`src/rtl/bsr_idx_loader.sv`:
```
// Job front end for spdot_bsr_core: takes a job shape, streams block indices into
// the index RAM, launches the core once, and returns its checksum or an error code.
module bsr_idx_loader #(
   parameter int IDX_DEPTH = 256,
   parameter int ADDR_W    = 16
) (
   input  logic              clk,
   input  logic              rstn,
   input  logic              cfg_valid,
   output logic              cfg_ready,
   input  logic [15:0]       cfg_m_rows,
   input  logic [15:0]       cfg_head_dim_d,
   input  logic [15:0]       cfg_s_tokens,
   input  logic [15:0]       cfg_block_size,
   input  logic              idx_in_valid,
   output logic              idx_in_ready,
   input  logic [15:0]       idx_in_data,
   input  logic              idx_in_last,
   output logic              idx_wr_en,
   output logic [ADDR_W-1:0] idx_wr_addr,
   output logic [15:0]       idx_wr_data,
   output logic              core_start,
   output logic [15:0]       core_m_rows,
   output logic [15:0]       core_head_dim_d,
   output logic [15:0]       core_s_tokens,
   output logic [15:0]       core_block_size,
   input  logic              core_busy,
   input  logic              core_done,
   input  logic [63:0]       core_checksum,
   output logic              result_valid,
   input  logic              result_ready,
   output logic              result_err,
   output logic [1:0]        result_code,
   output logic [63:0]       result_checksum,
   output logic [3:0]        dbg_state
);

   // Handshakes: a transfer happens on a rising clk edge where valid && ready;
   // valid-side payloads must stay stable while valid is high and ready is low.

   localparam int CNT_W = 17;

   localparam logic [2:0] ST_IDLE   = 3'd0;
   localparam logic [2:0] ST_LOAD   = 3'd1;
   localparam logic [2:0] ST_START  = 3'd2;
   localparam logic [2:0] ST_WAIT   = 3'd3;
   localparam logic [2:0] ST_CAPT   = 3'd4;
   localparam logic [2:0] ST_RESULT = 3'd5;

   localparam logic [1:0] RC_OK      = 2'd0;
   localparam logic [1:0] RC_SIZE    = 2'd1;
   localparam logic [1:0] RC_EARLY   = 2'd2;
   localparam logic [1:0] RC_MISSING = 2'd3;

   logic [2:0]        state_q, state_d;
   logic [CNT_W-1:0]  wr_ptr_q, wr_ptr_d;
   logic [CNT_W-1:0]  n_blk_q, n_blk_d;
   logic [15:0]       m_rows_q, m_rows_d;
   logic [15:0]       head_dim_q, head_dim_d;
   logic [15:0]       s_tokens_q, s_tokens_d;
   logic [15:0]       block_size_q, block_size_d;
   logic              wr_en_q, wr_en_d;
   logic [ADDR_W-1:0] wr_addr_q, wr_addr_d;
   logic [15:0]       wr_data_q, wr_data_d;
   logic [1:0]        code_q, code_d;
   logic [63:0]       csum_q, csum_d;

   logic [CNT_W-1:0]  s_ext, b_ext, n_blk_c;
   logic              last_slot;

   // ceil(s/b) as (s+b-1)/b; the 17-bit sum cannot overflow for 16-bit operands.
   always_comb begin
      s_ext = {1'b0, cfg_s_tokens};
      b_ext = {1'b0, cfg_block_size};
      n_blk_c = CNT_W'(1);
      if (cfg_block_size != 16'd0) begin
         n_blk_c = (s_ext + b_ext - CNT_W'(1)) / b_ext;
      end
   end

   assign last_slot = (wr_ptr_q == n_blk_q - CNT_W'(1));

   always_comb begin
      state_d      = state_q;
      wr_ptr_d     = wr_ptr_q;
      n_blk_d      = n_blk_q;
      m_rows_d     = m_rows_q;
      head_dim_d   = head_dim_q;
      s_tokens_d   = s_tokens_q;
      block_size_d = block_size_q;
      wr_en_d      = 1'b0;
      wr_addr_d    = wr_addr_q;
      wr_data_d    = wr_data_q;
      code_d       = code_q;
      csum_d       = csum_q;
      case (state_q)
         ST_IDLE: begin
            if (cfg_valid) begin
               m_rows_d     = cfg_m_rows;
               head_dim_d   = cfg_head_dim_d;
               s_tokens_d   = cfg_s_tokens;
               block_size_d = cfg_block_size;
               n_blk_d      = n_blk_c;
               wr_ptr_d     = '0;
               if (cfg_s_tokens == 16'd0 || n_blk_c > CNT_W'(IDX_DEPTH)) begin
                  state_d = ST_RESULT;
                  code_d  = RC_SIZE;
                  csum_d  = '0;
               end else begin
                  state_d = ST_LOAD;
               end
            end
         end
         ST_LOAD: begin
            if (idx_in_valid) begin
               wr_en_d   = 1'b1;
               wr_addr_d = ADDR_W'(wr_ptr_q);
               wr_data_d = idx_in_data;
               wr_ptr_d  = wr_ptr_q + CNT_W'(1);
               if (last_slot && idx_in_last) begin
                  state_d = ST_START;
               end else if (last_slot || idx_in_last) begin
                  state_d = ST_RESULT;
                  code_d  = idx_in_last ? RC_EARLY : RC_MISSING;
                  csum_d  = '0;
               end
            end
         end
         ST_START: state_d = ST_WAIT;
         ST_WAIT: begin
            if (core_done) state_d = ST_CAPT;
         end
         ST_CAPT: begin
            csum_d  = core_checksum;
            code_d  = RC_OK;
            state_d = ST_RESULT;
         end
         ST_RESULT: begin
            if (result_ready) state_d = ST_IDLE;
         end
         default: state_d = ST_IDLE;
      endcase
   end

   always_ff @(posedge clk or negedge rstn) begin
      if (!rstn) begin
         state_q      <= ST_IDLE;
         wr_ptr_q     <= '0;
         n_blk_q      <= '0;
         m_rows_q     <= '0;
         head_dim_q   <= '0;
         s_tokens_q   <= '0;
         block_size_q <= '0;
         wr_en_q      <= 1'b0;
         wr_addr_q    <= '0;
         wr_data_q    <= '0;
         code_q       <= RC_OK;
         csum_q       <= '0;
      end else begin
         state_q      <= state_d;
         wr_ptr_q     <= wr_ptr_d;
         n_blk_q      <= n_blk_d;
         m_rows_q     <= m_rows_d;
         head_dim_q   <= head_dim_d;
         s_tokens_q   <= s_tokens_d;
         block_size_q <= block_size_d;
         wr_en_q      <= wr_en_d;
         wr_addr_q    <= wr_addr_d;
         wr_data_q    <= wr_data_d;
         code_q       <= code_d;
         csum_q       <= csum_d;
      end
   end

   assign cfg_ready       = (state_q == ST_IDLE);
   assign idx_in_ready    = (state_q == ST_LOAD);
   assign core_start      = (state_q == ST_START);
   assign result_valid    = (state_q == ST_RESULT);
   assign result_err      = result_valid && (code_q != RC_OK);
   assign result_code     = code_q;
   assign result_checksum = csum_q;
   assign idx_wr_en       = wr_en_q;
   assign idx_wr_addr     = wr_addr_q;
   assign idx_wr_data     = wr_data_q;
   assign core_m_rows     = m_rows_q;
   assign core_head_dim_d = head_dim_q;
   assign core_s_tokens   = s_tokens_q;
   assign core_block_size = block_size_q;
   // Core busy rides along with the state so a monitor sees both in one word.
   assign dbg_state       = {core_busy, state_q};

endmodule

```
`config.mk`:
```
export PLATFORM = asap7
export DESIGN_NAME = bsr_idx_loader
export DESIGN_NICKNAME = d
export VERILOG_FILES = /design/src/rtl/bsr_idx_loader.sv
export SDC_FILE = /design/constraint.sdc
export NUM_CORES = 1
export LEC_CHECK = 0
export ABC_AREA = 1
export ABC_CLOCK_PERIOD_IN_PS = 3120
export BUFFER_PORTS_ARGS = -buffer_cell BUFx4_ASAP7_75t_R
export CAP_MARGIN = 20
export CORE_UTILIZATION = 50
export CORNER = BC
export CTS_CLUSTER_SIZE = 10
export DETAILED_ROUTE_END_ITERATION = 12
export PLACE_DENSITY = 0.81
export SKIP_CTS_REPAIR_TIMING = 1
export SLEW_MARGIN = 10
export SYNTH_ARGS = -nofsm -noshare
export SYNTH_HDL_FRONTEND = slang
export SYNTH_SLANG_ARGS = --single-unit
```
`constraint.sdc`:
```
# times in ps, capacitances in fF
create_clock -name clk -period 3120 [get_ports clk]
set_input_delay 624 -clock clk [delete_from_list [all_inputs] [get_ports clk]]
set_output_delay 624 -clock clk [all_outputs]
set_load 2 [all_outputs]
```
# After elaboration in Yosys (flattened, before gate mapping)
# Cells that the tools add are included.
# classes
n_eq_ne	14
mux	27
order_cmp	1
addsub	4
reduce_logical	15
div_mod_pow	1
# op_table
op	count
$mux 64	5
$pmux 64 s3	1
$mux 17	3
$pmux 17 s2	1
$sub 17x1->17 const B	2
$mux 3	7
$pmux 3 s6	1
$add 16x16->17	1
$add 17x1->17 const B	1
$div 17x16->17	1
$eq 17x17->1	1
$gt 17x9->1 const B	1
$logic_not 16->1	1
$reduce_bool 16->1	1
$mux 2	5
$ne 2x2->1 const B	4
$eq 3x2->1 const B	2
$eq 3x3->1 const B	2
$ne 2x1->1 const B	3
$pmux 2 s3	1
$reduce_and 6->1	1
$reduce_and 5->1	1
$reduce_and 2->1	2
$reduce_bool 2->1	2
8 further kinds	12
# totals
out_inout_bits	172
reg_bits	200
elab_cells	74
input_bits	152

# Logic depth before layout (Yosys ltp)
# Gate-level depths: netlist of run 1.
# depth
word_depth	9
mapped_depth	146

# Worst setup path before layout of run 1
# Ideal clock, no wire load.
# synth_timing
path_kind	in2reg
start	input port cfg_block_size[11]
end	register csum_q[23], in the netlist result_checksum[23]
arrival_time_ps	2920.1
required_ps	3104.7
path_stages	130
setup_time_ps	15.3
setup_slack_ps	184.6
cell_sequence	BUFx6f XOR2x2 XNOR2x2 NOR2x1 NAND2x2 NOR2x2 INVx2 NOR2x1 OAI21x1 NAND2x2 XOR2x2 INVx1 NAND2x1 NAND2x2 AOI21x1 INVx2 OAI21x1 NAND2x1 [94 not listed] NOR2x1 OAI21x1 AOI21x1 NOR2x2 BUFx12f NOR2x2 OAI21x1 NAND2x1 NOR2x1 AOI21x1 OAI21x1 AOI21x1 AOI21x1 OAI21x1 AOI21x1 BUFx6f BUFx12f OAI21x1
# synth_via
elab_chain_cells	8
elab_cells_between_ends	9
cone_classes	add/sub (2); div (1); order compare (1); eq/ne (1); mux (1); reduce/logical (3)
# synth_rtl
item	line	source
from (decl)	14	input logic [15:0] cfg_block_size,
$add 16x16->17	77	n_blk_c = (s_ext + b_ext - CNT_W'(1)) / b_ext;
$sub 17x1->17	77	
$div 17x16->17	77	
$mux 17 (*)	76	if (cfg_block_size != 16'd0) begin
$gt 17x9->1 (*)	105	if (cfg_s_tokens == 16'd0 || n_blk_c > CNT_W'(IDX_DEPTH)) begin
$logic_or 1x1->1 (*)	105	
$ne 2x1->1 (no line) (*)	-	
$reduce_and 6->1 (no line) (*)	-	
to (signal assigned)	171	csum_q <= csum_d;
to (decl)	66	logic [63:0] csum_q, csum_d;
# Every way passes the cells marked *; elsewhere a longest branch is shown, timed or not.
# A chain may end at the register's enable or synchronous reset.

# Final worst setup path of run 1
# layout_timing
start	input port cfg_block_size[11]
end	register csum_q[37], in the netlist result_checksum[37]
# Same word-level chain as after synthesis.

==> results.txt, run 1 <==
Largest net degree at the start of global routing: 102
DRT antenna net count: 0
HP Start: result_checksum[47]$_DFFE_PN0P_
Slew HR: 15.9%
Crit-path most repeated cell: AOI21x1
Vias in the first global route: 29200
Pre-CTS setup slack: -166 ps
Critical path class: input pin to flop
Ys flop type: DFFASRHQNx1
Cells after synthesis: 3735
Hold path cells: 1
# Max-Cap Violations: 0
Clock sink total: 199
Worst-Skew Late Latency: 76 ps
Power, Total: 1.18 mW
Flops & latches, synth: 199
CTS tree: built
Synth Warn #: 1
Crit Reg-Reg Startpoint: n_blk_q[0]$_DFFE_PN0P_
Starting Density: 50.7%
R2R Path End: result_checksum[37]$_DFFE_PN0P_
Clk slew on worst S/H paths: 14 ps
Layout Cells excl Fill: 4576
Arrival @ worst endpoint: 3099 ps
Rows: 108
# fillers: 4412
CP max FO: 66
Detailed-route via count: 33500
Num CTS Buffers: 17
Status: finished, final reports clean
Clk buf depth: 2
Placed cell areas: 469 µm²
Endpoints failing hold: 0
Register area share after synthesis: 17.3%
DRT iter0 DRCs: 665
Final setup fails: 0
Worst vdd ir: 0.00121 V
First-pass detailed-route iteration total: 4
FMAX: 328 MHz
WL/cell: 2.30 µm
Critical path launch point type: input pin
Via density: 7.31
Sink of the worst hold path: result_checksum[47]$_DFFE_PN0P_
Period utilization: 97.7%
Multi-input gate area in the final layout: 311 µm²
Kind of end point of the critical path: flop
Cells on worst reg2reg path: 21
Crit-path slowest cell: XOR2x2
Die height: 31.5 µm
Hold WC Path Type: flop to flop
Post-synthesis cell area: 435 µm²
Grt ovf: 0
Die area: 992 µm²
WP data required: 3172 ps
Commonest cells after routing, fill and taps aside: INVx1 (577), NAND2x1 (533), AOI21x1 (436)
Diode count: 0
R2R Setup Slk: 2596 ps
Synth async-reset ratio: 100%
Nets: 4454
Die X: 31.5 µm
Netlist cell types: 51
Max H-tree Level: 4
Area growth syn-to-layout: 12.0%
PD cells: 2420 nW/µm²
Max incr delay on CP: 39 ps
WL final: 10500 µm
Core Area: 858 µm²
Global-route wire length before repair: 16000 µm
Most common cell after layout, fill and taps aside: INVx1
DRC violations left: 0
Root buf cell: BUFx8
Slew Limit Fails: 0
GP Congestion: 0.633
GRT Util Overall: 12.5%
Placed cell count: 4454
Syn avg cell area: 0.117 µm²
Min Tclk post-route: 3047 ps
Final HPWL DP: 8490 µm
WHS: 38.0 ps
Worst slew pin tran: 269 ps
Setup ws final: 72.7 ps
Clk_skew: 21.4 ps
Final instance area: 488 µm²
IO buf count: 321
Share of layout cells above drive strength 1: 24.8%
IO Pins: 324
LEAKAGE: 291 nW
Seq. cell area: 75.4 µm²
==> stage by stage <==
| stage | util (%) | TNS, ps |
|---|---|---|
| floorplan | - | 0 |
| global placement | 54.7 | -8963 |
| detailed placement | 54.7 | -10766 |
| CTS | 55.7 | -6489 |
| global route | 56.8 | -100 |
| finish | 56.8 | 0 |
==> cell families (layout without fill, tap and decap cells) <==
kind of cell	after synthesis	after routing	share of synthesized area [%]
flip-flops	199	199	17.3
XOR/XNOR	219	219	8.09
AO/OA/AOI/OAI	1061	1061	27.4
AND/OR/NAND/NOR	1479	1479	35.1
adder cells (fa/ha/maj)	19	19	0.744
other	1	199	0.0101
buffers and inverters	757	1129	11.4
==> Yosys cell counts (7+ instances only) <==
master       count  area share (%)
AND3x1         136             2.7
NAND2x1        536              11
NAND2x2        113             3.8
BUFx2           45            0.75
OR4x1           10            0.23
XOR2x2         188             6.9
XNOR2x2         26            0.96
AO21x1         165             3.3
MAJx2            8            0.24
NOR2x2          68             2.3
BUFx12f         17             1.0
INVx1          578             5.8
AOI21x1        436              12
AND2x2          49            0.98
NOR3x1          48             1.8
OA21x2          26            0.61
BUFx16f         11            0.81
DFFASRHQNx1    199              17
FAx1            10            0.47
AOI211x1         7            0.28
OAI21x1        413              11
BUFx6f          50             1.7
INVx2           23            0.31
NAND3x1        111             4.1
NOR2x1         387             7.8
==> power breakdown <==
group	internal, mW	switching, mW	leakage [nW]
Combinational	0.374	0.535	262
Clock	0.0572	0.0473	7.10
Sequential	0.142	0.0237	21.9
Total	0.573	0.606	291
==> flip-flops by register name, indices dropped and copies added (netlist names) <==
register	cells
core_head_dim_d	16
result_checksum	64
n_blk_q	16
core_block_size	16
core_s_tokens	16
state_q	3
core_m_rows	16
idx_wr_en	1
wr_ptr_q	17
result_code	2
idx_wr_data	16
idx_wr_addr	16
==> area by class of cell <==
class / instances / area share [%]
Clock buffer: 19 / 1.16
Clock inverter: 13 / 0.610
Inverter: 609 / 5.60
Multi-Input combinational cell: 2778 / 63.8
Sequential cell: 199 / 15.5
Tap cell: 271 / 1.62
Tie cell: 199 / 1.79
Timing Repair Buffer: 488 / 9.98
==> worst max-delay path by stage <==
stage / endpoint / startpoint / depth (start not counted)
6_report: result_checksum[37]$_DFFE_PN0P_ / cfg_block_size[11] / 136
5_1_grt: result_checksum[37]$_DFFE_PN0P_ / cfg_block_size[11] / 136
4_1_cts: result_checksum[37]$_DFFE_PN0P_ / cfg_block_size[11] / 130
3_5_place_dp: result_checksum[36]$_DFFE_PN0P_ / cfg_block_size[11] / 130
3_3_place_gp: result_checksum[25]$_DFFE_PN0P_ / cfg_block_size[11] / 125
2_1_floorplan: result_checksum[23]$_DFFE_PN0P_ / cfg_block_size[11] / 130
==> worst max-delay path: cells and delay by family <==
| family | cells | cell delay (ps) |
|---|---|---|
| buffers and inverters | 25 | 472 |
| AOI/OAI and AO/OA | 41 | 637 |
| xor gates and xnor gates | 10 | 317 |
| and+or+nand+nor | 59 | 907 |
| adders and majority gates | 1 | 27 |
==> layer usage <==
metal / GRT usage [%] / wire [µm]
M7: 0 / 0
M6: 0 / 1
M5: 1.88 / 225
M4: 3.11 / 1480
M3: 25.6 / 5200
M2: 30.0 / 3630
No activity file was read; power rests on OpenSTA's default activity.
==> run 2: changes to the inputs <==
- HOLD_SLACK_MARGIN: unset -> 3.0
- RECOVER_POWER: unset -> 100
==> run 2 against run 1 <==
The run now ends with capacitance limit, slew limit unresolved. Final cell count unchanged. Via count is 0.20% lower. Core utilization barely moved. Clock-buffer cell count unchanged. Total power about the same. Non-clock buffer count is the same. Combinational power about the same. Sequential power about the same. Global-route usage unchanged. Register-to-register slack is essentially flat. Die area did not move. Critical path type unchanged.
==> results.txt, run 2 (synthesis gave the netlist of run 1 again) <==
Max incr delay on CP: 39 ps
GP Congestion: 0.633
Starting Density: 50.7%
# Max-Cap Violations: 2
Pre-CTS setup slack: -166 ps
GRT Util Overall: 12.5%
Endpoints failing hold: 0
Failing checks: capacitance limit, slew limit
Crit path to: result_checksum[37]$_DFFE_PN0P_
Hold WC Path Type: flop to flop
DRC violations left: 0
Crit Reg-Reg Startpoint: state_q[0]$_DFFE_PN0P_
Rows: 108
CP startpoint: cfg_block_size[11]
Share of layout cells above drive strength 1: 24.7%
PD cells: 2420 nW/µm²
LEAKAGE: 291 nW
Layout Cells excl Fill: 4576
Via density: 7.30
Detailed-route via count: 33400
Placed cell areas: 469 µm²
DRT antenna net count: 0
Nets: 4454
IO buf count: 321
Min Tclk post-route: 3048 ps
Vias in the first global route: 29200
Largest register FFs: 64
Clock sink total: 199
Grt ovf: 0
Period utilization: 97.7%
Clk buf depth: 2
Slew HR: -27.6%
Placed cell count: 4454
Final setup fails: 0
Core Area: 858 µm²
Crit-path most repeated cell: AOI21x1
Root buf cell: BUFx8
First-pass detailed-route iteration total: 4
WL/cell: 2.30 µm
DRT iter0 DRCs: 661
Die height: 31.5 µm
Final instance area: 487 µm²
Area growth syn-to-layout: 12.0%
Worst slew pin tran: 408 ps
Worst vdd ir: 0.00121 V
Worst-Skew Late Latency: 76 ps
Critical path class: input pin to flop
Finished Core Util: 56.8%
Die area: 992 µm²
Clk slew on worst S/H paths: 13 ps
Most common cell after layout, fill and taps aside: INVx1
Clk_skew: 21.6 ps
Die X: 31.5 µm
R2R Setup Slk: 2596 ps
Arrival @ worst endpoint: 3100 ps
Slew Limit Fails: 202
Post-route setup TNS: 0 ps
Num CTS Buffers: 17
Diode count: 0
IO Pins: 324
Crit-path slowest cell: XOR2x2
CP max FO: 66
FMAX: 328 MHz
Critical path launch point type: input pin
Commonest cells after routing, fill and taps aside: INVx1 (578), NAND2x1 (534), AOI21x1 (436)
Kind of end point of the critical path: flop
Status: finished with violations
R2R Path End: wr_ptr_q[11]$_DFFE_PN0P_
Setup ws final: 71.5 ps
Max H-tree Level: 4
Global-route wire length before repair: 16000 µm
Final HPWL DP: 8490 µm
Largest net degree at the start of global routing: 102
# fillers: 4415
CTS tree: built
WL final: 10500 µm
Cells on worst reg2reg path: 12
WP data required: 3172 ps
run 2: worst max-delay path, delay by kind of cell:
kind                     cells  cell delay [ps]
AND/OR/NAND/NOR             59              907
AO/OA/AOI/OAI               41              637
XOR/XNOR                    10              317
buffers and inverters       25              472
adder cells (fa/ha/maj)      1               27
run 2: worst min-delay path by stage:
stage,cells past startpoint,from,end
global route,1,result_checksum[16]$_DFFE_PN0P_,result_checksum[16]$_DFFE_PN0P_
finish,1,result_checksum[47]$_DFFE_PN0P_,result_checksum[47]$_DFFE_PN0P_
detailed placement,1,result_checksum[47]$_DFFE_PN0P_,result_checksum[47]$_DFFE_PN0P_
CTS,1,result_checksum[47]$_DFFE_PN0P_,result_checksum[47]$_DFFE_PN0P_
global placement,1,result_checksum[14]$_DFFE_PN0P_,result_checksum[14]$_DFFE_PN0P_
floorplan,1,result_checksum[23]$_DFFE_PN0P_,result_checksum[23]$_DFFE_PN0P_
run 2: power by group:
part           internal [mW]  switching, mW  leakage, nW
sequential             0.142         0.0237         21.9
combinational          0.374          0.535          262
clock                 0.0572         0.0472         7.10
run 2: per-stage QoR:
step	power, mW	hold WS (ps)
3_3_place_gp	1.05	37.7
2_1_floorplan	0.936	36.9
6_report	1.18	37.9
4_1_cts	1.16	38.2
5_1_grt	1.22	38.7
3_5_place_dp	1.06	38.0
run 2: area by class of cell:
cell class	count	area (µm²)	share of cell area, %
Multi-Input combinational cell	2778	311	63.8
Inverter	609	27.3	5.60
Clock inverter	13	2.97	0.610
Clock buffer	19	5.66	1.16
Tie cell	199	8.70	1.79
Tap cell	271	7.90	1.62
Timing Repair Buffer	488	48.4	9.94
Sequential cell	199	75.4	15.5
run 2: layer usage:
layer / GRT usage, % / wire length [µm] / vias up
M7: 0 / 0 / -
M6: 0 / 1 / 2
M5: 1.88 / 222 / 2
M4: 3.11 / 1470 / 224
M3: 25.6 / 5210 / 2218
M2: 30.0 / 3630 / 18200
M1: - / - / 12800
==> run 3: changes to the inputs <==
- PLACE_DENSITY: 0.81 -> 0.79
==> run 3 against run 2 <==
The run still ends with capacitance limit, slew limit unresolved. Critical path depth rose by 1. Total power rose by 0.53%. Final cell count rose by 0.74%. Maximum frequency rose by 0.51%. Register-to-register slack got worse by 57 ps. Core utilization rose by 0.43 points. Global-route usage barely moved. First-iteration DRC count fell by 9.1%. Combinational power rose by 0.4%. Clock power barely moved. Worst hold slack improved by 0.070 ps. Routed wire length fell by 0.17%. Critical path type unchanged.
==> results.txt, run 3 (synthesis gave the netlist of run 1 again) <==
Die height: 31.5 µm
Worst vdd ir: 0.000933 V
WP data required: 3164 ps
Share of layout cells above drive strength 1: 25.2%
Slew HR: -43.7%
IO buf count: 321
PD cells: 2420 nW/µm²
Via density: 7.25
Diode count: 0
Sink of the worst hold path: result_checksum[29]$_DFFE_PN0P_
# Max-Cap Violations: 2
M2 wire length: 3650 µm
Crit-path slowest cell: XOR2x2
R2R Setup Slk: 2539 ps
Endpoints failing hold: 0
Grt ovf: 0
Final instance area: 491 µm²
Clk buf depth: 2
WL final: 10500 µm
Nets: 4488
Worst slew pin tran: 460 ps
Slew Limit Fails: 202
Placed cell areas: 472 µm²
FMAX: 330 MHz
Worst-Skew Late Latency: 63 ps
Post-route setup TNS: 0 ps
M3 wire length: 5250 µm
CP max FO: 32
GRT Util Overall: 12.5%
Failing checks: capacitance limit, slew limit
Setup ws final: 87.0 ps
Vias in the first global route: 29100
DRT antenna net count: 0
CTS tree: built
First-pass detailed-route iteration total: 4
Global-route wire length before repair: 16000 µm
Finished Core Util: 57.2%
Clock sink total: 199
Pre-CTS setup slack: -144 ps
Die X: 31.5 µm
WL M4: 1400 µm
Commonest cells after routing, fill and taps aside: INVx1 (579), NAND2x1 (537), AOI21x1 (436)
Num CTS Buffers: 17
Starting Density: 50.7%
Critical path class: input pin to flop
DRC violations left: 0
Critical path launch point type: input pin
IO Pins: 324
Status: finished with violations
HP Start: result_checksum[29]$_DFFE_PN0P_
WHS: 38.0 ps
Crit-path most repeated cell: AOI21x1
GP Congestion: 0.602
Crit Reg-Reg Startpoint: state_q[0]$_DFFE_PN0P_
Min Tclk post-route: 3033 ps
Max H-tree Level: 4
Root buf cell: BUFx8
RSZ-0062 raised after global routing: false
Cells on worst reg2reg path: 10
Rows: 108
LEAKAGE: 294 nW
Largest register FFs: 64
Final HPWL DP: 8540 µm
Arrival @ worst endpoint: 3077 ps
Die area: 992 µm²
R2R Path End: wr_ptr_q[11]$_DFFE_PN0P_
Core Area: 858 µm²
WL/cell: 2.28 µm
Kind of end point of the critical path: flop
Final setup fails: 0
DRT iter0 DRCs: 601
Hold WC Path Type: flop to flop
Hold path cells: 1
Clk slew on worst S/H paths: 12 ps
Period utilization: 97.2%
Most common cell after layout, fill and taps aside: INVx1
Max incr delay on CP: 39 ps
Detailed-route via count: 33400
Clk_skew: 9.87 ps
Area growth syn-to-layout: 12.8%
Top delay family on crit path: simple AND/OR/NAND/NOR gates
Largest net degree at the start of global routing: 122
CP bufs+invs: 28
run 3: cell types whose count changed in the layout (fill, tap and decap cells not counted), sizes merged:
cell	previous run	this run
CKINVDC	7	10
INV	615	613
BUF	507	540
run 3: routing by layer:
layer  part of all wire, %  vias to the layer above  track usage [%]
M1                       -                    12800                -
M6                   0.038                        0          0.00623
M4                      13                      218             3.01
M7                       0                        -                0
M3                      50                     2232             26.0
M2                      35                    18100             30.0
M5                     2.0                        6             1.65
run 3: cell type report:
cell class / instances / area (µm²)
Fill cell: 4453 / 367
Tap cell: 271 / 7.90
Clock buffer: 18 / 5.54
Sequential cell: 199 / 75.4
Timing Repair Buffer: 522 / 51.6
Tie cell: 199 / 8.70
Inverter: 609 / 27.3
Clock inverter: 14 / 3.91
Multi-Input combinational cell: 2778 / 311
run 3: how the worst max path moves through the flow:
stage                                 endpoint  cells after the start               start
2_1_floorplan  result_checksum[23]$_DFFE_PN0P_                    130  cfg_block_size[11]
3_3_place_gp   result_checksum[17]$_DFFE_PN0P_                    131  cfg_block_size[11]
3_5_place_dp   result_checksum[27]$_DFFE_PN0P_                    132  cfg_block_size[11]
4_1_cts        result_checksum[27]$_DFFE_PN0P_                    132  cfg_block_size[11]
5_1_grt        result_checksum[19]$_DFFE_PN0P_                    141  cfg_block_size[11]
6_report       result_checksum[13]$_DFFE_PN0P_                    137  cfg_block_size[11]
run 3: per-stage QoR:
step                      total power [mW]  std cells
after global routing                  1.23       4610
after floorplan                      0.936       3933
final                                 1.19       4610
after detailed placement              1.06       4481
after global placement                1.05       4478
after CTS                             1.17       4513
run 3: worst register-to-register path: cells and delay by family (launching register included):
kind            cells  stage delay (ps)
compound gates      2               32
buf+inv             1              164
flops               1               61
simple gates        7              310
run 3: power breakdown:
part | internal, mW | leakage, nW | switching, mW
combinational | 0.379 | 265 | 0.534
clock | 0.0573 | 7.50 | 0.0496
sequential | 0.142 | 21.9 | 0.0240
